Note: the PDK is modified. The flow below ran on IHP SG13G2 with a modified .lib file, in which the cells' delays, pin capacitances and power were randomly rescaled. The results are therefore not those of the original IHP SG13G2. The other PDK files (.lef, .gds, wire RC) are unchanged.

$ cat src/rtl/fifo_deq_serializer_pkg.sv
// rtl/fifo_deq_serializer_pkg.sv - shared sizing helpers and state type for the FIFO dequeue serializer
package fifo_deq_serializer_pkg;

    typedef enum logic {
        ST_EMPTY = 1'b0,
        ST_SEND  = 1'b1
    } ser_state_t;

    function automatic int num_subs(input int data_width, input int sub_width);
        return data_width / sub_width;
    endfunction

    // The chunk index always needs at least one bit, even for degenerate widths.
    function automatic int idx_width(input int data_width, input int sub_width);
        int n;
        n = data_width / sub_width;
        return (n > 1) ? $clog2(n) : 1;
    endfunction

    function automatic bit widths_ok(input int data_width, input int sub_width);
        return (sub_width > 0) && (data_width % sub_width == 0) && (data_width / sub_width >= 2);
    endfunction

endpackage

$ cat src/rtl/fifo_deq_serializer_chunk_sel_mux.sv
// rtl/fifo_deq_serializer_chunk_sel_mux.sv - selects one SUB_WIDTH slice of the held word by index
// Chunk order is reversed (MSB slice first) when FIFO_DEQ_SERIALIZER_MSB_FIRST_EN is defined.
module chunk_sel_mux
    import fifo_deq_serializer_pkg::*;
#(
    parameter int DATA_WIDTH = 32,
    parameter int SUB_WIDTH  = 8,
    parameter int IDX_W      = idx_width(DATA_WIDTH, SUB_WIDTH)
) (
    input  logic [DATA_WIDTH-1:0] data,
    input  logic [IDX_W-1:0]      idx,
    output logic [SUB_WIDTH-1:0]  chunk
);

    localparam int NUM_SUBS = num_subs(DATA_WIDTH, SUB_WIDTH);

    logic [SUB_WIDTH-1:0] slices [NUM_SUBS];

    for (genvar g = 0; g < NUM_SUBS; g++) begin : g_slice
`ifdef FIFO_DEQ_SERIALIZER_MSB_FIRST_EN
        assign slices[g] = data[(NUM_SUBS - 1 - g) * SUB_WIDTH +: SUB_WIDTH];
`else
        assign slices[g] = data[g * SUB_WIDTH +: SUB_WIDTH];
`endif
    end

    assign chunk = slices[idx];

endmodule

$ cat src/rtl/fifo_deq_serializer.sv
// rtl/fifo_deq_serializer.sv - drains full FIFO words and re-emits them as NUM_SUBS narrow chunks
// Optional MSB-first chunk order via FIFO_DEQ_SERIALIZER_MSB_FIRST_EN (applied in chunk_sel_mux).
module fifo_deq_serializer
    import fifo_deq_serializer_pkg::*;
#(
    parameter int DATA_WIDTH = 32,
    parameter int SUB_WIDTH  = 8
) (
    input  logic                  clk,
    input  logic                  rst_aH,
    input  logic                  valid_deq,
    input  logic [DATA_WIDTH-1:0] data_deq,
    output logic                  ready_deq,
    output logic                  valid_out,
    input  logic                  ready_out,
    output logic [SUB_WIDTH-1:0]  data_out,
    output logic                  last_out
);

    localparam int NUM_SUBS = num_subs(DATA_WIDTH, SUB_WIDTH);
    localparam int IDX_W    = idx_width(DATA_WIDTH, SUB_WIDTH);
    localparam logic [IDX_W-1:0] LAST_IDX = IDX_W'(NUM_SUBS - 1);

    if (!widths_ok(DATA_WIDTH, SUB_WIDTH)) begin : g_bad_widths
        $error("fifo_deq_serializer: DATA_WIDTH must be a multiple of SUB_WIDTH with at least two chunks");
    end

    ser_state_t            state_q;
    logic [DATA_WIDTH-1:0] hold_q;
    logic [IDX_W-1:0]      idx_q;
    logic                  full_q;
    logic                  fire_out;
    logic                  fire_in;

    assign full_q    = (state_q == ST_SEND);
    assign valid_out = full_q;
    assign last_out  = full_q && (idx_q == LAST_IDX);
    assign fire_out  = valid_out && ready_out;
    // Taking a new word while the last chunk leaves is what removes the bubble between words.
    assign ready_deq = !full_q || (fire_out && last_out);
    assign fire_in   = valid_deq && ready_deq;

    always_ff @(posedge clk or posedge rst_aH) begin
        if (rst_aH) begin
            state_q <= ST_EMPTY;
            hold_q  <= '0;
            idx_q   <= '0;
        end else begin
            case (state_q)
                ST_EMPTY: begin
                    if (fire_in) begin
                        hold_q  <= data_deq;
                        idx_q   <= '0;
                        state_q <= ST_SEND;
                    end
                end
                ST_SEND: begin
                    if (fire_out) begin
                        if (!last_out) begin
                            idx_q <= idx_q + IDX_W'(1);
                        end else if (fire_in) begin
                            hold_q <= data_deq;
                            idx_q  <= '0;
                        end else begin
                            idx_q   <= '0;
                            state_q <= ST_EMPTY;
                        end
                    end
                end
                default: begin
                    state_q <= ST_EMPTY;
                    idx_q   <= '0;
                end
            endcase
        end
    end

    chunk_sel_mux #(
        .DATA_WIDTH (DATA_WIDTH),
        .SUB_WIDTH  (SUB_WIDTH),
        .IDX_W      (IDX_W)
    ) u_chunk_sel_mux (
        .data  (hold_q),
        .idx   (idx_q),
        .chunk (data_out)
    );

endmodule

$ cat config.mk
export PLATFORM = ihp-sg13g2
export DESIGN_NAME = fifo_deq_serializer
export DESIGN_NICKNAME = d
export VERILOG_FILES = /design/src/rtl/fifo_deq_serializer_pkg.sv /design/src/rtl/fifo_deq_serializer_chunk_sel_mux.sv /design/src/rtl/fifo_deq_serializer.sv
export SDC_FILE = /design/constraint.sdc
export NUM_CORES = 1
export LEC_CHECK = 0
export BUFFER_PORTS_ARGS = -buffer_cell sg13g2_buf_2
export CAP_MARGIN = 20
export CELL_PAD_IN_SITES_DETAIL_PLACEMENT = 0
export CELL_PAD_IN_SITES_GLOBAL_PLACEMENT = 1
export CORE_ASPECT_RATIO = 1.1
export CORE_MARGIN = 20
export CORE_UTILIZATION = 45
export DETAILED_ROUTE_END_ITERATION = 10
export LIB_FILES = /design/modified/sg13g2_stdcell_typ_1p20V_25C.lib
export PLACE_DENSITY_LB_ADDON = 0.1
export RECOVER_POWER = 100
export SYNTH_ARGS = -nofsm -noshare
export SYNTH_HDL_FRONTEND = slang
export SYNTH_HIERARCHICAL = 1
export SYNTH_SLANG_ARGS = --single-unit
$ cat constraint.sdc
create_clock -name clk -period 2.05 [get_ports clk]
set_input_delay 0.205 -clock clk [delete_from_list [all_inputs] [get_ports clk]]
set_output_delay 0.205 -clock clk [all_outputs]
set_load 0.02 [all_outputs]
$ cat ihp-sg13g2_excerpts/config.mk
# Some lines of ihp-sg13g2/config.mk
# A value set with ?= is a default, which the design's own settings replace.
export DONT_USE_CELLS += \
sg13g2_lgcp_1 \
sg13g2_sighold \
sg13g2_slgcp_1 \
sg13g2_dfrbp_2
export IO_PLACER_V ?= Metal2
export IO_PLACER_H ?= Metal3
export MIN_ROUTING_LAYER    ?= Metal2
export MAX_ROUTING_LAYER    ?= Metal5
$ cat ihp-sg13g2_excerpts/tech.lef
# Some lines of ihp-sg13g2/lef/sg13g2_tech.lef
LAYER Metal2
  TYPE ROUTING ;
  DIRECTION VERTICAL ;
  PITCH 0.48 ;
  WIDTH 0.20 ;
END Metal2
LAYER Metal3
  TYPE ROUTING ;
  DIRECTION HORIZONTAL ;
  PITCH 0.42 ;
  WIDTH 0.20 ;
END Metal3
LAYER Metal4
  TYPE ROUTING ;
  DIRECTION VERTICAL ;
  PITCH 0.48 ;
  WIDTH 0.20 ;
END Metal4
LAYER Metal5
  TYPE ROUTING ;
  DIRECTION HORIZONTAL ;
  PITCH 0.42 ;
  WIDTH 0.20 ;
END Metal5
# Some lines of ihp-sg13g2/lef/sg13g2_stdcell.lef
SITE CoreSite
  CLASS CORE ;
  SIZE 0.48 BY 3.78 ;
END CoreSite
$ cat ihp-sg13g2_excerpts/setRC.tcl
# Some lines of ihp-sg13g2/setRC.tcl
# Resistance in kohm and capacitance in pF, per um of wire. Final timing uses extracted values instead.
set_layer_rc -layer Metal2 -resistance 2.53519E-03 -capacitance 1.69121E-04
set_layer_rc -layer Metal3 -resistance 1.54329E-03 -capacitance 1.82832E-04
set_layer_rc -layer Metal4 -resistance 6.31424E-04 -capacitance 1.66454E-04
set_layer_rc -layer Metal5 -resistance 6.84051E-04 -capacitance 8.57431E-05
set_wire_rc -signal -resistance 2.07259E-03 -capacitance 1.73072E-04
set_wire_rc -clock -resistance 2.48603E-03 -capacitance 1.44812E-04
$ cat ihp-sg13g2_excerpts/modified/cells.lib
/* modified .lib: these are not the original PDK's values */
/* An excerpt, not the whole library; the values are the modified ones that the flow read. Cells:
   for some kinds of gate, the type with the most instances after synthesis of run 1. Some cells of
   the worst setup path after synthesis of run 1 are included. Delay tables are given for some arcs
   of that path, cut to the rows and columns near its slews and loads. Of an arc's conditions, only
   those that set its delay on the path are kept. The other tables are samples, cut to their first
   index points. Other cells, attributes and tables are omitted. */
/* /design/modified/sg13g2_stdcell_typ_1p20V_25C.lib (modified) */
library (sg13g2_stdcell_typ_1p20V_25C) {
  delay_model : table_lookup;
  capacitive_load_unit (1,pf);
  leakage_power_unit : "1pW";
  time_unit : "1ns";
  voltage_unit : "1V";
  input_threshold_pct_fall : 50;
  input_threshold_pct_rise : 50;
  nom_voltage : 1.2;
  output_threshold_pct_fall : 50;
  output_threshold_pct_rise : 50;
  slew_lower_threshold_pct_fall : 20;
  slew_lower_threshold_pct_rise : 20;
  slew_upper_threshold_pct_fall : 80;
  slew_upper_threshold_pct_rise : 80;
  power_lut_template (POWER_7x7ds1) {
    variable_1 : input_transition_time;
    variable_2 : total_output_net_capacitance;
  }
  lu_table_template (TIMING_DELAY_7x7ds1) {
    variable_1 : input_net_transition;
    variable_2 : total_output_net_capacitance;
  }
  power_lut_template (passive_POWER_7x1ds1) {
    variable_1 : input_transition_time;
  }
  cell (sg13g2_a21oi_2) {
    area : 14.5152;
    cell_leakage_power : 208.341;
    pin (Y) {
      direction : "output";
      function : "!((A1*A2)+B1)";
      max_capacitance : 0.6;
      timing () {
        related_pin : "A2";
        timing_sense : negative_unate;
        timing_type : combinational;
        cell_rise (TIMING_DELAY_7x7ds1) {
          index_1 ("0.174, 0.3294");
          index_2 ("0.001, 0.0468");
          values ( \
            "0.111551, 0.291095", \
            "0.135751, 0.349115" \
          );
        }
      }
    }
    pin (A1) {
      direction : "input";
      capacitance : 0.00517361;
      rise_capacitance : 0.00512472;
      fall_capacitance : 0.00522248;
    }
    pin (A2) {
      direction : "input";
      capacitance : 0.00541145;
      rise_capacitance : 0.00549251;
      fall_capacitance : 0.00533039;
    }
    pin (B1) {
      direction : "input";
      capacitance : 0.0050197;
      rise_capacitance : 0.00514567;
      fall_capacitance : 0.00489372;
    }
  }
  cell (sg13g2_and3_1) {
    area : 12.7008;
    cell_leakage_power : 123.196;
    pin (X) {
      direction : "output";
      function : "(A*B*C)";
      max_capacitance : 0.3;
      timing () {
        related_pin : "A";
        timing_sense : positive_unate;
        timing_type : combinational;
        cell_rise (TIMING_DELAY_7x7ds1) {
          index_1 ("0.0186, 0.0966");
          index_2 ("0.001, 0.0234, 0.039");
          values ( \
            "0.106981, 0.196955, 0.24927", \
            "0.144823, 0.235403, 0.288062" \
          );
        }
      }
    }
    pin (A) {
      direction : "input";
      capacitance : 0.00286536;
      rise_capacitance : 0.00285732;
      fall_capacitance : 0.0028734;
    }
    pin (B) {
      direction : "input";
      capacitance : 0.00284128;
      rise_capacitance : 0.00288888;
      fall_capacitance : 0.00279369;
    }
    pin (C) {
      direction : "input";
      capacitance : 0.0028504;
      rise_capacitance : 0.00291157;
      fall_capacitance : 0.00278924;
    }
  }
  cell (sg13g2_buf_16) {
    area : 45.36;
    cell_leakage_power : 1302.27;
    pin (X) {
      direction : "output";
      function : "A";
      max_capacitance : 4.8;
      timing () {
        related_pin : "A";
        timing_sense : positive_unate;
        timing_type : combinational;
        cell_rise (TIMING_DELAY_7x7ds1) {
          index_1 ("0.0186, 0.0966");
          index_2 ("0.001, 0.3744");
          values ( \
            "0.0794768, 0.184518", \
            "0.132926, 0.239662" \
          );
        }
      }
      internal_power () {
        related_pin : "A";
        rise_power (POWER_7x7ds1) {
          index_1 ("0.0186, 0.0966");
          index_2 ("0.001, 0.3744");
          values ( \
            "0.0468784, 0.0521679", \
            "0.0461412, 0.0498126" \
          );
        }
      }
    }
    pin (A) {
      direction : "input";
      capacitance : 0.0136399;
      rise_capacitance : 0.0138686;
      fall_capacitance : 0.0134112;
    }
  }
  cell (sg13g2_buf_8) {
    area : 23.5872;
    pin (X) {
      direction : "output";
      function : "A";
      max_capacitance : 2.4;
      timing () {
        related_pin : "A";
        timing_sense : positive_unate;
        timing_type : combinational;
        cell_rise (TIMING_DELAY_7x7ds1) {
          index_1 ("0.0186, 0.0966");
          index_2 ("0.001, 0.1872, 0.312");
          values ( \
            "0.079336, 0.18277, 0.245061", \
            "0.133023, 0.238127, 0.300206" \
          );
        }
      }
    }
    pin (A) {
      direction : "input";
      capacitance : 0.00685262;
      rise_capacitance : 0.00696708;
      fall_capacitance : 0.00673818;
    }
  }
  cell (sg13g2_dfrbpq_1) {
    area : 48.9888;
    cell_leakage_power : 556.462;
    pin (Q) {
      direction : "output";
      function : "IQ";
      max_capacitance : 0.3;
      timing () {
        related_pin : "CLK";
        timing_sense : non_unate;
        timing_type : rising_edge;
        cell_rise (TIMING_DELAY_7x7ds1) {
          index_1 ("0.0186, 0.0966, 0.174");
          index_2 ("0.0234, 0.039");
          values ( \
            "0.363352, 0.43439", \
            "0.425911, 0.49714", \
            "0.46781, 0.53902" \
          );
        }
      }
    }
    pin (CLK) {
      direction : "input";
      capacitance : 0.0026312;
      rise_capacitance : 0.00282088;
      fall_capacitance : 0.00240989;
      internal_power () {
        rise_power (passive_POWER_7x1ds1) {
          index_1 ("0.0186, 0.0966, 0.174");
          values ( \
            "0.00916884, 0.00884821, 0.00887013" \
          );
        }
      }
    }
    pin (D) {
      direction : "input";
      capacitance : 0.00134864;
      rise_capacitance : 0.00133905;
      fall_capacitance : 0.00135823;
    }
    pin (RESET_B) {
      direction : "input";
      capacitance : 0.00483233;
      rise_capacitance : 0.00484176;
      fall_capacitance : 0.00482446;
    }
    ff (IQ,IQN) {
      clear : "RESET_B'";
      clocked_on : "CLK";
      next_state : "D";
    }
  }
  cell (sg13g2_inv_1) {
    area : 5.4432;
    cell_leakage_power : 92.6147;
    pin (Y) {
      direction : "output";
      function : "!(A)";
      max_capacitance : 0.3;
      timing () {
        related_pin : "A";
        timing_sense : negative_unate;
        timing_type : combinational;
        cell_rise (TIMING_DELAY_7x7ds1) {
          index_1 ("0.0186, 0.0966");
          index_2 ("0.001, 0.0234");
          values ( \
            "0.0312583, 0.129043", \
            "0.0605468, 0.193616" \
          );
        }
      }
    }
    pin (A) {
      direction : "input";
      capacitance : 0.0028101;
      rise_capacitance : 0.00286082;
      fall_capacitance : 0.0027594;
    }
  }
  cell (sg13g2_mux2_1) {
    area : 18.144;
    cell_leakage_power : 408.923;
    pin (X) {
      direction : "output";
      function : "(!S*A0)+(S*A1)";
      max_capacitance : 0.3;
      timing () {
        related_pin : "S";
        timing_sense : negative_unate;
        timing_type : combinational;
        when : "(A0 * !A1)";
        cell_fall (TIMING_DELAY_7x7ds1) {
          index_1 ("0.0186, 0.0966, 0.174");
          index_2 ("0.001, 0.0234, 0.039");
          values ( \
            "0.142765, 0.210825, 0.248035", \
            "0.177152, 0.245137, 0.282473", \
            "0.199064, 0.266928, 0.304418" \
          );
        }
      }
      internal_power () {
        related_pin : "S";
        rise_power (POWER_7x7ds1) {
          index_1 ("0.0186, 0.0966, 0.174");
          index_2 ("0.001, 0.0234, 0.039");
          values ( \
            "0.00535529, 0.00557985, 0.00559607", \
            "0.0053014, 0.00551457, 0.00554903", \
            "0.005283, 0.00545439, 0.00549073" \
          );
        }
      }
    }
    pin (A0) {
      direction : "input";
      capacitance : 0.00291958;
      rise_capacitance : 0.00296416;
      fall_capacitance : 0.00287498;
    }
    pin (A1) {
      direction : "input";
      capacitance : 0.00302884;
      rise_capacitance : 0.00307325;
      fall_capacitance : 0.00298444;
    }
    pin (S) {
      direction : "input";
      capacitance : 0.00530283;
      rise_capacitance : 0.00535142;
      fall_capacitance : 0.00525423;
    }
  }
  cell (sg13g2_nand2_1) {
    area : 7.2576;
    cell_leakage_power : 118.619;
    pin (Y) {
      direction : "output";
      function : "!(A*B)";
      max_capacitance : 0.3;
    }
    pin (A) {
      direction : "input";
      capacitance : 0.00317452;
      rise_capacitance : 0.0032204;
      fall_capacitance : 0.00312864;
    }
    pin (B) {
      direction : "input";
      capacitance : 0.00327593;
      rise_capacitance : 0.00340563;
      fall_capacitance : 0.00314622;
    }
  }
  cell (sg13g2_nand3_1) {
    area : 9.072;
    pin (Y) {
      direction : "output";
      function : "!(A*B*C)";
      max_capacitance : 0.3;
      timing () {
        related_pin : "B";
        timing_sense : negative_unate;
        timing_type : combinational;
        cell_fall (TIMING_DELAY_7x7ds1) {
          index_1 ("0.174, 0.3294, 0.6408");
          index_2 ("0.001, 0.0234");
          values ( \
            "0.163943, 0.432839", \
            "0.203221, 0.524496", \
            "0.257649, 0.672671" \
          );
        }
      }
    }
    pin (A) {
      direction : "input";
      capacitance : 0.00316775;
      rise_capacitance : 0.00320731;
      fall_capacitance : 0.00312818;
    }
    pin (B) {
      direction : "input";
      capacitance : 0.00331044;
      rise_capacitance : 0.0034264;
      fall_capacitance : 0.00319448;
    }
    pin (C) {
      direction : "input";
      capacitance : 0.00327709;
      rise_capacitance : 0.00341028;
      fall_capacitance : 0.0031439;
    }
  }
  cell (sg13g2_nor2b_1) {
    area : 9.072;
    cell_leakage_power : 205.808;
    pin (Y) {
      direction : "output";
      function : "!(A+!B_N)";
      max_capacitance : 0.3;
      timing () {
        related_pin : "A";
        timing_sense : negative_unate;
        timing_type : combinational;
        cell_rise (TIMING_DELAY_7x7ds1) {
          index_1 ("0.0186, 0.0966");
          index_2 ("0.001, 0.0234");
          values ( \
            "0.0558088, 0.265579", \
            "0.0920415, 0.321309" \
          );
        }
      }
    }
    pin (A) {
      direction : "input";
      capacitance : 0.0026896;
      rise_capacitance : 0.00275759;
      fall_capacitance : 0.00262161;
    }
    pin (B_N) {
      direction : "input";
      capacitance : 0.00208466;
      rise_capacitance : 0.00211244;
      fall_capacitance : 0.00205688;
    }
  }
  cell (sg13g2_o21ai_1) {
    area : 9.072;
    cell_leakage_power : 183.628;
    pin (Y) {
      direction : "output";
      function : "!((A1+A2)*B1)";
      max_capacitance : 0.3;
      timing () {
        related_pin : "A1";
        timing_sense : negative_unate;
        timing_type : combinational;
        cell_rise (TIMING_DELAY_7x7ds1) {
          index_1 ("0.0186, 0.0966");
          index_2 ("0.001, 0.0234, 0.039");
          values ( \
            "0.0855571, 0.286243, 0.42366", \
            "0.122046, 0.327721, 0.4655" \
          );
        }
      }
    }
    pin (A1) {
      direction : "input";
      capacitance : 0.00269724;
      rise_capacitance : 0.00277134;
      fall_capacitance : 0.00262314;
    }
    pin (A2) {
      direction : "input";
      capacitance : 0.00267248;
      rise_capacitance : 0.00282203;
      fall_capacitance : 0.00252293;
    }
    pin (B1) {
      direction : "input";
      capacitance : 0.0025677;
      rise_capacitance : 0.0026397;
      fall_capacitance : 0.00249571;
    }
  }
}
Results with the modified .lib:
Word level (Yosys, flattened, before mapping)
Index checks and enable logic that the tools add are counted.
{ "totals": {"out_inout_bits": 11, "regBits": 35, "mem_count": 0, "latch_bits": 0, "mem_bits_rw": 0, "input_bits": 36, "mem_bits_ro": 0, "elab_cells": 34} }
{ "op_classes": {"mul": 0, "n_addsub": 1, "n_div": 0, "mux": 15, "shift": 0, "reduce_logical": 8, "n_bitwise": 2, "magnitude_cmp": 1, "eq_ne": 4} }
{ "op_table": {"columns": ["operator", "count"], "rows": [
  ["32-bit two-way mux", 3],
  ["32-bit one-hot mux with 2 select lines", 1],
  ["8-bit binary-select mux with 2-bit select", 1],
  ["8-bit two-way mux", 2],
  ["2-bit two-way mux", 3],
  ["1-bit logical AND", 4],
  ["2-bit != test (second input constant)", 2],
  ["2-bit one-hot mux with 2 select lines", 1],
  ["2-bit AND reduction", 2],
  ["3-bit >= comparator (second input constant)", 1],
  ["1-bit two-way mux", 3],
  ["2-bit NOT with 3-bit output", 1],
  ["2-bit by 1-bit adder with 2-bit output (second input constant)", 1],
  ["2-bit equality test (second input constant)", 1],
  ["2-bit by 1-bit != test with 1-bit output (second input constant)", 1],
  ["1-bit one-hot mux with 2 select lines", 1],
  ["1-bit zero test", 1],
  ["1-bit logical OR", 1],
  ["1-bit NOT", 1]
]} }

Depth between registers and ports, before layout
Gate-level depths: netlist of run 1.
{ "depth": {"word_depth": 9, "mapped_depth": 5} }

Hierarchy
Netlist of run 1, hierarchy kept.
{ "by_module_without_submodules": {"columns": ["mod", "area_each_um2", "seq_area_each_um2", "cells_per_inst", "instances"], "rows": [
  ["fifo_deq_serializer", 2612.7, 1714.6, 89, 1],
  ["chunk_sel_mux", 364.7, 0.0, 10, 1]
]} }

Worst setup path before layout of run 1
Ideal clock, no wire load.
{ "synth_timing": {"kind": "flip-flop to flip-flop", "from": "register idx_q[0]", "to": "register hold_q[24]", "setup_ns": 0.200, "t_required_ns": 1.850, "n_path_buf": 2, "slack_ns": 0.618, "path_stages_with_launch": 6, "period_less_slack_ns": 1.432, "arrival_time_ns": 1.232, "path_cell_list": "dfrbpq_1 -> nand3_1 -> a21oi_2 -> buf_8 -> buf_16 -> mux2_1"} }
{ "synth_via": {"elab_chain_cells": 9, "elab_cells_between_ends": 11, "cone_classes": "eq/ne: 2; mux: 4; reduce/logical: 5"} }
{ "synth_rtl": {"columns": ["item", "line_no", "source"], "rows": [
  ["start: declaration", "fifo_deq_serializer.sv:30", "logic [IDX_W-1:0] idx_q;"],
  ["start signal: assignment", "fifo_deq_serializer.sv:60", "idx_q <= idx_q + IDX_W'(1);"],
  ["2-bit equality test *", "fifo_deq_serializer.sv:37", "assign last_out = full_q && (idx_q == LAST_IDX);"],
  ["1-bit logical AND *", "fifo_deq_serializer.sv:37", null],
  ["1-bit logical AND", "fifo_deq_serializer.sv:40", "assign ready_deq = !full_q || (fire_out && last_out);"],
  ["1-bit logical OR", "fifo_deq_serializer.sv:40", null],
  ["1-bit logical AND", "fifo_deq_serializer.sv:41", "assign fire_in = valid_deq && ready_deq;"],
  ["32-bit two-way mux (3 in a row)", null, null],
  ["32-bit one-hot mux with 2 select lines", null, null],
  ["end signal: assignment", "fifo_deq_serializer.sv:52", "hold_q <= data_deq;"],
  ["end signal: assignment", "fifo_deq_serializer.sv:62", "hold_q <= data_deq;"],
  ["end: declaration", "fifo_deq_serializer.sv:29", "logic [DATA_WIDTH-1:0] hold_q;"]
]} }
Mark *: on every way between the ends. The rest lies on a longest branch, timed or not. The select of a mux whose other input is x is not followed.
A chain may end at the register's enable or synchronous reset.

Worst setup path in the final report of run 1
{ "layout_timing": {"from": "register idx_q[0]", "to": "output port data_out[5]"} }
{ "layout_via": {"elab_chain_cells": 4} }
{ "layout_rtl": {"columns": ["item", "line_no", "source"], "rows": [
  ["2-bit NOT with 3-bit output (not written as such)", "fifo_deq_serializer_chunk_sel_mux.sv:27", "assign chunk = slices[idx];"],
  ["8-bit binary-select mux with 2-bit select", "fifo_deq_serializer_chunk_sel_mux.sv:27", null],
  ["8-bit two-way mux (not written as such) (2 in a row)", "fifo_deq_serializer_chunk_sel_mux.sv:27", null],
  ["end: declaration", "fifo_deq_serializer.sv:16", "output logic [SUB_WIDTH-1:0] data_out,"]
]} }
Every way passes these cells. The select of a mux whose other input is x is not followed.

The excerpt's cells in the synthesized netlist of run 1
{ "synth_cells_by_type": {"columns": ["cell_type", "count", "total_area_um2"], "rows": [
  ["dfrbpq_1", 35, 1714.6],
  ["mux2_1", 30, 544.3],
  ["buf_16", 4, 181.4],
  ["nand2_1", 4, 29.0],
  ["o21ai_1", 3, 27.2],
  ["inv_1", 3, 16.3],
  ["buf_8", 1, 23.6],
  ["a21oi_2", 1, 14.5],
  ["and3_1", 1, 12.7],
  ["nand3_1", 1, 9.1],
  ["nor2b_1", 1, 9.1],
  ["types not in the excerpt (7)", 15, 395.5],
  ["total", 99, 2977.4]
]} }

Worst setup path after synthesis of run 1, arc by arc
Ideal clock, no wire load.
{ "synth_launch": {"kind": "flip-flop to flip-flop", "launch_clock_arrival_ns": 0.0000} }
{ "synth_path_arcs": {"columns": ["cell_type", "pins", "edges", "input_transition_ns", "fanout", "output_load_pF", "cell_delay_ns"], "rows": [
  ["dfrbpq_1", "CLK to Q", "rise to rise", 0.0000, 7, 0.0322, 0.3886],
  ["nand3_1", "B to Y", "rise to fall", 0.2271, 2, 0.0085, 0.2731],
  ["a21oi_2", "A2 to Y", "fall to rise", 0.1992, 1, 0.0070, 0.1396],
  ["buf_8", "A to X", "rise to rise", 0.0858, 5, 0.0523, 0.1545],
  ["buf_16", "A to X", "rise to rise", 0.0593, 10, 0.0535, 0.1222],
  ["mux2_1", "S to X", "rise to fall", 0.0411, 1, 0.0014, 0.1538]
]} }
{ "synth_capture": {"arrival_time_ns": 1.2319, "t_required_ns": 1.8498, "slack_ns": 0.6180} }

Results with the modified .lib:
==> results of run 1 <==
-- flip-flops by register name, summed over array words and instances, names as in the netlist --
name       flops
hold_q        32
valid_out      1
idx_q          2
-- metrics by stage --
| step | hold slack (ns) | total power [mW] | instances | setup WS (ns) |
|---|---|---|---|---|
| final | 0.1157 | 2.057 | 166 | 0.1937 |
| after global routing | 0.08800 | 2.184 | 166 | 0.04871 |
| after CTS | 0.1047 | 2.105 | 166 | 0.2052 |
| after detailed placement | 0.4538 | 1.848 | 152 | 0.2695 |
| after global placement | 0.4511 | 1.830 | 152 | 0.3605 |
| after floorplan | 0.3645 | 1.684 | 99 | 0.5097 |
-- worst max path at each step --
stage | startpoint | end | cells after the start
final | idx_q[0]$_DFFE_PP0P_ | data_out[5] | 3
after global routing | idx_q[1]$_DFFE_PP0P_ | data_out[5] | 4
after CTS | idx_q[1]$_DFFE_PP0P_ | data_out[5] | 4
after detailed placement | idx_q[0]$_DFFE_PP0P_ | hold_q[7]$_DFFE_PP0P_ | 4
after global placement | idx_q[0]$_DFFE_PP0P_ | data_out[3] | 3
after floorplan | rst_aH | hold_q[0]$_DFFE_PP0P_ | 1
-- final cells by class --
cell class / instances / area (sq um) / share of cell area (%)
flip-flops and latches: 35 / 1715 / 50.32
clock buffers: 9 / 130.6 / 3.834
multi-input cells: 54 / 1018 / 29.87
inverters: 3 / 16.33 / 0.4792
clock inverters: 5 / 27.22 / 0.7987
repair buffers: 60 / 500.8 / 14.70
-- cell usage in the layout (no fill, tap or decap) --
cell       n
a21oi_1    1
a21oi_2    1
and3_1     1
buf_1     24
buf_2     36
buf_4      9
dfrbpq_1  35
inv_1      8
mux2_1    30
mux2_2     2
mux4_1     8
nand2_1    4
nand3_1    1
nand4_1    1
nor2_1     1
nor2b_1    1
o21ai_1    3
-- routing by layer --
| metal | vias to the layer above | wire (um) | track usage (%) |
|---|---|---|---|
| Metal5 | - | 0 | 0 |
| Metal2 | 437 | 2732 | 12.46 |
| Metal1 | 533 | - | - |
| Metal3 | 4 | 2244 | 8.179 |
| Metal4 | 0 | 16 | 0 |
-- cell usage after synthesis, drive strengths merged --
cell type	count
mux2	32
dfrbpq	35
nand3	1
inv	3
nand2	4
o21ai	3
nand4	1
nor2	1
nor2b	1
buf	7
and3	1
mux4	8
a21oi	2
-- kinds of logic after synthesis --
group / count (synthesis) / share of synthesized area [%]
flops: 35 / 57.59
buf+inv: 10 / 8.227
compound gates: 5 / 1.706
simple gates: 9 / 2.620
mux: 40 / 29.86
-- power by group --
group | total (mW) | switching [mW] | internal [mW]
Clock | 0.260 | 0.152 | 0.108
Combinational | 0.551 | 0.296 | 0.254
Sequential | 1.25 | 0.112 | 1.13
==> results.cfg, run 1 <==
[power]
power.density_mw_per_mm2 = 603.8
ir_drop_mv = 4.889
power_leakage_nw = 251.3

[worst_setup_path]
critPathTopFamily = buffers and inverters
slowest_delay_ns = 0.42
critical_path_buf_inv_count = 2
crit_chain = buf_2, mux4_1, buf_1
worstSetupEndpointType = primary output
cp.arrival_ns = 1.65
reg2reg_slack_ns = 0.23
worstRegToRegCells = 4
crit_required_ns = 1.85
critPathKind = register to primary output
slowest_stage = dfrbpq_1
critPathMaxFanout = 8
timing.rr.end = hold_q[26]$_DFFE_PP0P_
setup.worst_path.start_class = register
r2r_start = idx_q[0]$_DFFE_PP0P_

[sta]
clock_skew_ns = 0.005400
max_slew_margin_pct = 86.67
finalSetupViolCount = 0
fmaxAchievable_mhz = 538.7
drv_slew = 0
hold_viol = 0
period_share_pct = 90.55
period_minus_slack_ns = 1.856
worstMarginPinSlew_ns = 0.3342
fin_tns_setup_ns = 0
rsz0062_at_grt = false
drv_fanout = 0

[clock_network]
cts_setup_buffers = 0
h-tree-depth = 3
hold_buffers = 0
cts_sinks = 35
cts-root-buf = buf_4
path_clk_slew_ns = 0.06
clk-insertion-delay-late_ns = 0.32
tritoncts = done
cts_buffers = 9
clockBufferDepth = 2
cts_resized = 1

[final_layout]
drive_above_1_share_pct = 28.92
area_growth_syn_to_layout_pct = 14.44
design_area_sq_mm = 0.003407
n_antenna_cell = 0
nFillCells = 333
postLayoutCoreUtil_pct = 55.55
fin_nets = 199

[floorplanning]
dieArea_sq_mm = 0.01473
die_h_um = 125.3
nWellTaps = 0
start_util_pct = 48.54
rows = 21
io_pins = 47
chipWidth_um = 117.6
fp.coreArea_sq_mm = 0.006134

[yosys]
ys_seq_elements = 35
synth_top_area_share_pct = 57.59
syn_avg_cell_area_sq_um = 30.08
syn_inst = 99
yosysSeqAreaShare_pct = 57.59
yosys.area.top_type = dfrbpq_1
synth.area.top_cells = dfrbpq_1 58%, mux2_1 18%, mux4_1 10%
yosysUniqueCellTypes = 18
syn_area_sq_mm = 0.002977
yosys_warnings = 4
syn_nets = 135

[route]
wl_per_cell_um = 30.08
vias_per_cell = 5.867
dr.first_iter.drc_count = 61
drc = 0
num_vias = 974
route.final.wire_length_mm = 4.994
drtAntennaViolNets = 0
drtPass1Iterations = 2

[global_routing]
grt_max_degree = 9
antenna_found_initial = 0
grt_usage_pct = 5.025
gr-total-overflow = 0
grt_pass1_wl_mm = 7.624
grt_pass1_vias = 1112

[placement]
dpl.hpwl_mm = 3.890
io_buffers = 46
dpl_cell_area_sq_mm = 0.003271
gp_congestion = 0.5120

[outcome]
status = finished clean

[min_path]
whs_endpoint = hold_q[13]$_DFFE_PP0P_
hold_start = data_deq[13]
whs_path_depth = 2
worstHoldPathType = primary input to register

[run]
drv_cap = 0
Power figures use the tool's default switching activity.
==> inputs of run 2 (changes only) <==
--- a/config.mk
+++ b/config.mk
@@ -11,8 +11,10 @@
 export CELL_PAD_IN_SITES_GLOBAL_PLACEMENT = 1
 export CORE_ASPECT_RATIO = 1.1
 export CORE_MARGIN = 20
-export CORE_UTILIZATION = 45
+export CORE_UTILIZATION = 46
+export CTS_BUF_LIST = sg13g2_buf_4
 export DETAILED_ROUTE_END_ITERATION = 10
+export GPL_ROUTABILITY_DRIVEN = 0
 export LIB_FILES = /design/modified/sg13g2_stdcell_typ_1p20V_25C.lib
 export PLACE_DENSITY_LB_ADDON = 0.1
 export RECOVER_POWER = 100
Results with the modified .lib:
==> run 2 against run 1 <==
Against the previous run:
- non-clock buffer count rose by 1
- utilization up 0.76 points
- clock power decreased by 2%
- cell area increased by 0.11%
- via count increased by 0.41%
- largest power group unchanged
- total power down 0.30%
- sequential power hardly changed
- die area shrank 1.5%
- register-to-register slack better by 0.08 ns
- routed wire length down 0.96%
- worst setup slack improved by 0.015 ns
==> results.cfg, run 2 (same netlist as run 1, synthesis figures left out) <==
[worst_setup_path]
slowest_delay_ns = 0.37
r2r_start = idx_q[0]$_DFFE_PP0P_
worstSetupEndpointType = primary output
critPathTopFamily = buffers and inverters
crit_chain = buf_1, buf_1, and3_1, buf_1
crit_required_ns = 1.85
critPathLaunch = idx_q[1]$_DFFE_PP0P_
critPathMaxFanout = 7
slowest_stage = buf_1
critPathKind = register to primary output
cp.arrival_ns = 1.64
setup.worst_path.start_class = register
timing.critical_path.mode_cell = buf_1
critical_path_buf_inv_count = 3

[floorplanning]
fp.coreArea_sq_mm = 0.006058
die_h_um = 124.4
rows = 21
dieArea_sq_mm = 0.01452
nWellTaps = 0
io_pins = 47
chipWidth_um = 116.7
start_util_pct = 49.15

[final_layout]
area_growth_syn_to_layout_pct = 14.56
mostFrequentLayoutCells = 35 x dfrbpq_1, 34 x buf_2, 30 x mux2_1
largest_reg_flops = 32
final_cells = 167
n_antenna_cell = 0
mostFrequentLayoutCell = dfrbpq_1
top_register = hold_q
drive_above_1_share_pct = 27.54
fin_nets = 200

[clock_network]
clockBufferDepth = 2
cts_resized = 0
clk-insertion-delay-late_ns = 0.31
hold_buffers = 0
cts-root-buf = buf_4
tritoncts = done
path_clk_slew_ns = 0.06
cts_buffers = 9
cts_setup_buffers = 0
cts_sinks = 35
h-tree-depth = 3

[sta]
drv_slew = 0
hold_viol = 0
period_share_pct = 89.82
clock_skew_ns = 0.004198
finalSetupViolCount = 0
rsz0062_at_grt = false
period_minus_slack_ns = 1.841
worstMarginPinSlew_ns = 0.3419
fin_tns_setup_ns = 0
max_slew_margin_pct = 86.37
drv_fanout = 0
fmaxAchievable_mhz = 543.1

[power]
power_leakage_nw = 243.2
finalPower_mw = 2.051
ir_drop_mv = 3.118
power.density_mw_per_mm2 = 601.4

[placement]
placed_cells = 153
io_buffers = 46
dpl.hpwl_mm = 3.988

[route]
vias_per_cell = 5.856
num_vias = 978
drtAntennaViolNets = 0
wl_per_cell_um = 29.62
route.final.wire_length_mm = 4.946
drtPass1Iterations = 4
dr.first_iter.drc_count = 60
drc = 0

[global_routing]
grt_pass1_vias = 1133
grt_max_degree = 9
grt_pass1_wl_mm = 7.516
antenna_found_initial = 0
grt_usage_pct = 5.009
gr-total-overflow = 0

[min_path]
hold_start = data_deq[2]
worstHoldPathType = primary input to register

[run]
drv_cap = 0

[outcome]
status = finished clean
## run 2: metrics by stage
step                      hold slack [ns]  instance area, sq um  util (%)  setup slack, ns
after floorplan                    0.3645                  2977         -           0.5097
after global placement             0.4512                  3275     54.06           0.4084
after detailed placement           0.4558                  3275     54.06           0.3159
after CTS                          0.1115                  3433     56.66           0.2046
after global routing              0.09220                  3411     56.30          0.06135
final                              0.1258                  3411     56.30           0.2086
## run 2: worst reg2reg max path: stages (launching register included)
cell      delay, ns
dfrbpq_1       0.41
nand3_1        0.28
a21oi_2        0.24
buf_1          0.38
mux2_1         0.24
## run 2: layer usage
layer   vias up  global-route usage (%)  routed length [um]
Metal5        -                       0                   0
Metal4        0                       0                  18
Metal3        2                   8.512                2361
Metal2      445                   11.94                2566
Metal1      531                       -                   -
## run 2: final timing paths
check	end	slack [ns]	cells past startpoint
max	last_out	0.21	4
min	hold_q[2]$_DFFE_PP0P_	0.13	2
max reg2reg	hold_q[31]$_DFFE_PP0P_	0.31	4
min reg2reg	hold_q[24]$_DFFE_PP0P_	0.47	1
max in group asynchronous	hold_q[6]$_DFFE_PP0P_	1.15	3
min in group asynchronous	hold_q[8]$_DFFE_PP0P_	0.47	2
## run 2: where the power goes
| part | internal [mW] | total, mW | switching, mW |
|---|---|---|---|
| clock | 0.108 | 0.254 | 0.146 |
| combinational | 0.255 | 0.548 | 0.293 |
| sequential | 1.13 | 1.25 | 0.114 |
| total | 1.50 | 2.05 | 0.553 |
## run 2: layout make-up
class / instances / area, sq um
Inverter: 3 / 16.33
Timing Repair Buffer: 61 / 504.4
Clock buffer: 9 / 130.6
Multi-Input combinational cell: 54 / 1018
Clock inverter: 5 / 27.22
Fill cell: 333 / 2647
Sequential cell: 35 / 1715
==> inputs of run 3 (changes only) <==
--- a/config.mk
+++ b/config.mk
@@ -20,5 +20,4 @@
 export RECOVER_POWER = 100
 export SYNTH_ARGS = -nofsm -noshare
 export SYNTH_HDL_FRONTEND = slang
-export SYNTH_HIERARCHICAL = 1
 export SYNTH_SLANG_ARGS = --single-unit
Results with the modified .lib:
==> run 3 against run 2 <==
Against the previous run:
- critical path type unchanged
- cell count did not move
- highest routed layer is now Metal3
- clock power rose by 2%
- utilization rose by 0.33 points
- routed wire length fell by 4.5%
- combinational power fell by 3%
==> results.cfg, run 3 <==
[worst_setup_path]
worstSetupEndpointType = primary output
timing.critical_path.mode_cell = buf_1
worstRegToRegCells = 4
setup.worst_path.start_class = register
critPathMaxFanout = 8
crit_required_ns = 1.85
r2r_start = idx_q[1]$_DFFE_PP0P_
critPathKind = register to primary output
slowest_delay_ns = 0.42
cp.arrival_ns = 1.66
timing.rr.end = hold_q[31]$_DFFE_PP0P_
reg2reg_slack_ns = 0.28
crit_chain = buf_1, mux4_1, buf_1
slowest_stage = buf_1

[clock_network]
hold_buffers = 0
cts_resized = 0
clk-insertion-delay-late_ns = 0.31
cts_sinks = 35
cts-root-buf = buf_4
path_clk_slew_ns = 0.06
clockBufferDepth = 2
cts_buffers = 9
tritoncts = done
h-tree-depth = 3
cts_setup_buffers = 0

[power]
intPower_mw = 1.494
combPwrFrac_pct = 25.9
swShare_pct = 26.92
power.density_mw_per_mm2 = 599.8
power_leakage_nw = 238.8
power_frac_clock_pct = 12.6
seqPwrFrac_pct = 61.5
ir_drop_mv = 3.057
p_sw_mw = 0.5504

[floorplanning]
io_pins = 47
nWellTaps = 0
start_util_pct = 49.04
chipWidth_um = 116.4
dieArea_sq_mm = 0.01443
rows = 21
fp.coreArea_sq_mm = 0.006020
die_h_um = 124.0

[yosys]
yosysUniqueCellTypes = 17
syn_nets = 136
yosysSeqAreaShare_pct = 58.08
yosys_warnings = 1
synth_top_area_share_pct = 58.08
ys_seq_elements = 35
synthMostInstantiatedCell = dfrbpq_1
synthTopCellsByCount = 35 x dfrbpq_1, 32 x mux2_1, 8 x mux4_1, 4 x nand2_1
yosys.area.top_type = dfrbpq_1
synth.area.top_cells = dfrbpq_1 58%, mux2_1 20%, mux4_1 10%
syn_inst = 100
syn_avg_cell_area_sq_um = 29.52
synth_ff_type = dfrbpq_1
syn_area_sq_mm = 0.002952

[sta]
hold_viol = 0
fin_tns_setup_ns = 0
finalSetupViolCount = 0
period_share_pct = 91.16
max_slew_margin_pct = 84.26
worstMarginPinSlew_ns = 0.3945
rsz0062_at_grt = false
drv_slew = 0
setup_slack_ns = 0.1811
period_minus_slack_ns = 1.869
drv_fanout = 0
holdWs_ns = 0.1235
fmaxAchievable_mhz = 535.1
clock_skew_ns = 0.003134

[global_routing]
grt_usage_pct = 4.921
antenna_found_initial = 0
gr-total-overflow = 0
grt_pass1_vias = 1080
grt_pass1_wl_mm = 7.416
grt_max_degree = 9

[placement]
dpl.hpwl_mm = 3.768
io_buffers = 46
post-place-ws_ns = 0.2725
placed_cells = 153
dpl_cell_area_sq_mm = 0.003271

[final_layout]
area_growth_syn_to_layout_pct = 15.49
top_register = hold_q
mostFrequentLayoutCells = 35 x dfrbpq_1, 35 x buf_2, 32 x mux2_1
fin_nets = 200
n_antenna_cell = 0
largest_reg_flops = 32
final_cells = 167
nFillCells = 331
design_area_sq_mm = 0.003409
drive_above_1_share_pct = 26.95

[route]
drtPass1Iterations = 4
route.final.wire_length_mm = 4.724
wl_per_cell_um = 28.29
wl_metal2_mm = 2.437
num_vias = 944
dr_wl_metal4_um = 0
dr.first_iter.drc_count = 27
wl_metal3_mm = 2.286
drc = 0
vias_per_cell = 5.653
drtAntennaViolNets = 0

[min_path]
whs_endpoint = hold_q[4]$_DFFE_PP0P_
worstHoldPathType = primary input to register
hold_start = data_deq[4]
whs_path_depth = 2

[outcome]
status = finished clean

[run]
drv_cap = 0
-- run 3: changes by cell type after synthesis --
cell,before,now
mux2_2,2,0
buf_1,0,2
buf_8,1,2
buf_4,1,0
mux2_1,30,32
buf_16,4,3
-- run 3: cell type report --
class / count / area [sq um] / area share, %
clock inverter: 5 / 27.22 / 0.7983
sequential: 35 / 1715 / 50.29
clock buffer: 9 / 130.6 / 3.832
inverter: 3 / 16.33 / 0.4790
timing repair buffer: 61 / 506.2 / 14.85
multi-input combinational: 54 / 1014 / 29.75
-- run 3: kinds of logic (layout without fill, tap and decap cells) --
kind of cell	after synthesis	count (layout)	synth area share [%]
muxes	40	40	29.99
DFF	35	35	58.08
AOI/OAI and AO/OA	5	5	1.721
buffers and inverters	11	78	7.560
and+or+nand+nor	9	9	2.643
-- run 3: power by group through the flow --
| stage | logic, mW | registers (mW) | clock network, mW |
|---|---|---|---|
| final | 0.530 | 1.26 | 0.258 |
| after detailed placement | 0.560 | 1.28 | 0 |
| after floorplan | 0.452 | 1.22 | 0 |
| after global routing | 0.591 | 1.29 | 0.295 |
| after global placement | 0.558 | 1.27 | 0 |
| after CTS | 0.565 | 1.26 | 0.265 |
-- run 3: worst max-delay path by stage --
stage                    startpoint                endpoint  slack, ns  depth (start not counted)
3_3_place_gp   idx_q[0]$_DFFE_PP0P_  hold_q[31]$_DFFE_PP0P_       0.33                          4
3_5_place_dp   idx_q[1]$_DFFE_PP0P_  hold_q[16]$_DFFE_PP0P_       0.27                          4
6_report       idx_q[0]$_DFFE_PP0P_             data_out[6]       0.18                          3
5_1_grt        idx_q[0]$_DFFE_PP0P_             data_out[5]       0.06                          3
2_1_floorplan                rst_aH   hold_q[0]$_DFFE_PP0P_       0.51                          1
4_1_cts        idx_q[0]$_DFFE_PP0P_             data_out[5]       0.18                          3
-- run 3: stage by stage --
stage | utilization, % | power [mW]
after CTS | 56.96 | 2.092
after global routing | 56.63 | 2.174
after detailed placement | 54.34 | 1.836
after global placement | 54.34 | 1.829
after floorplan | - | 1.672
final | 56.63 | 2.045
-- run 3: metal layers --
metal	track usage [%]	share of wire [%]	vias to the layer above
Metal1	-	-	534
Metal4	0	0	0
Metal5	0	0	-
Metal3	8.462	48	0
Metal2	11.56	52	410
-- run 3: worst max-delay path, delay by kind of cell, from the launching register on --
family,cells,cell delay [ns]
buf+inv,2,0.60
flops,1,0.41
mux,1,0.34
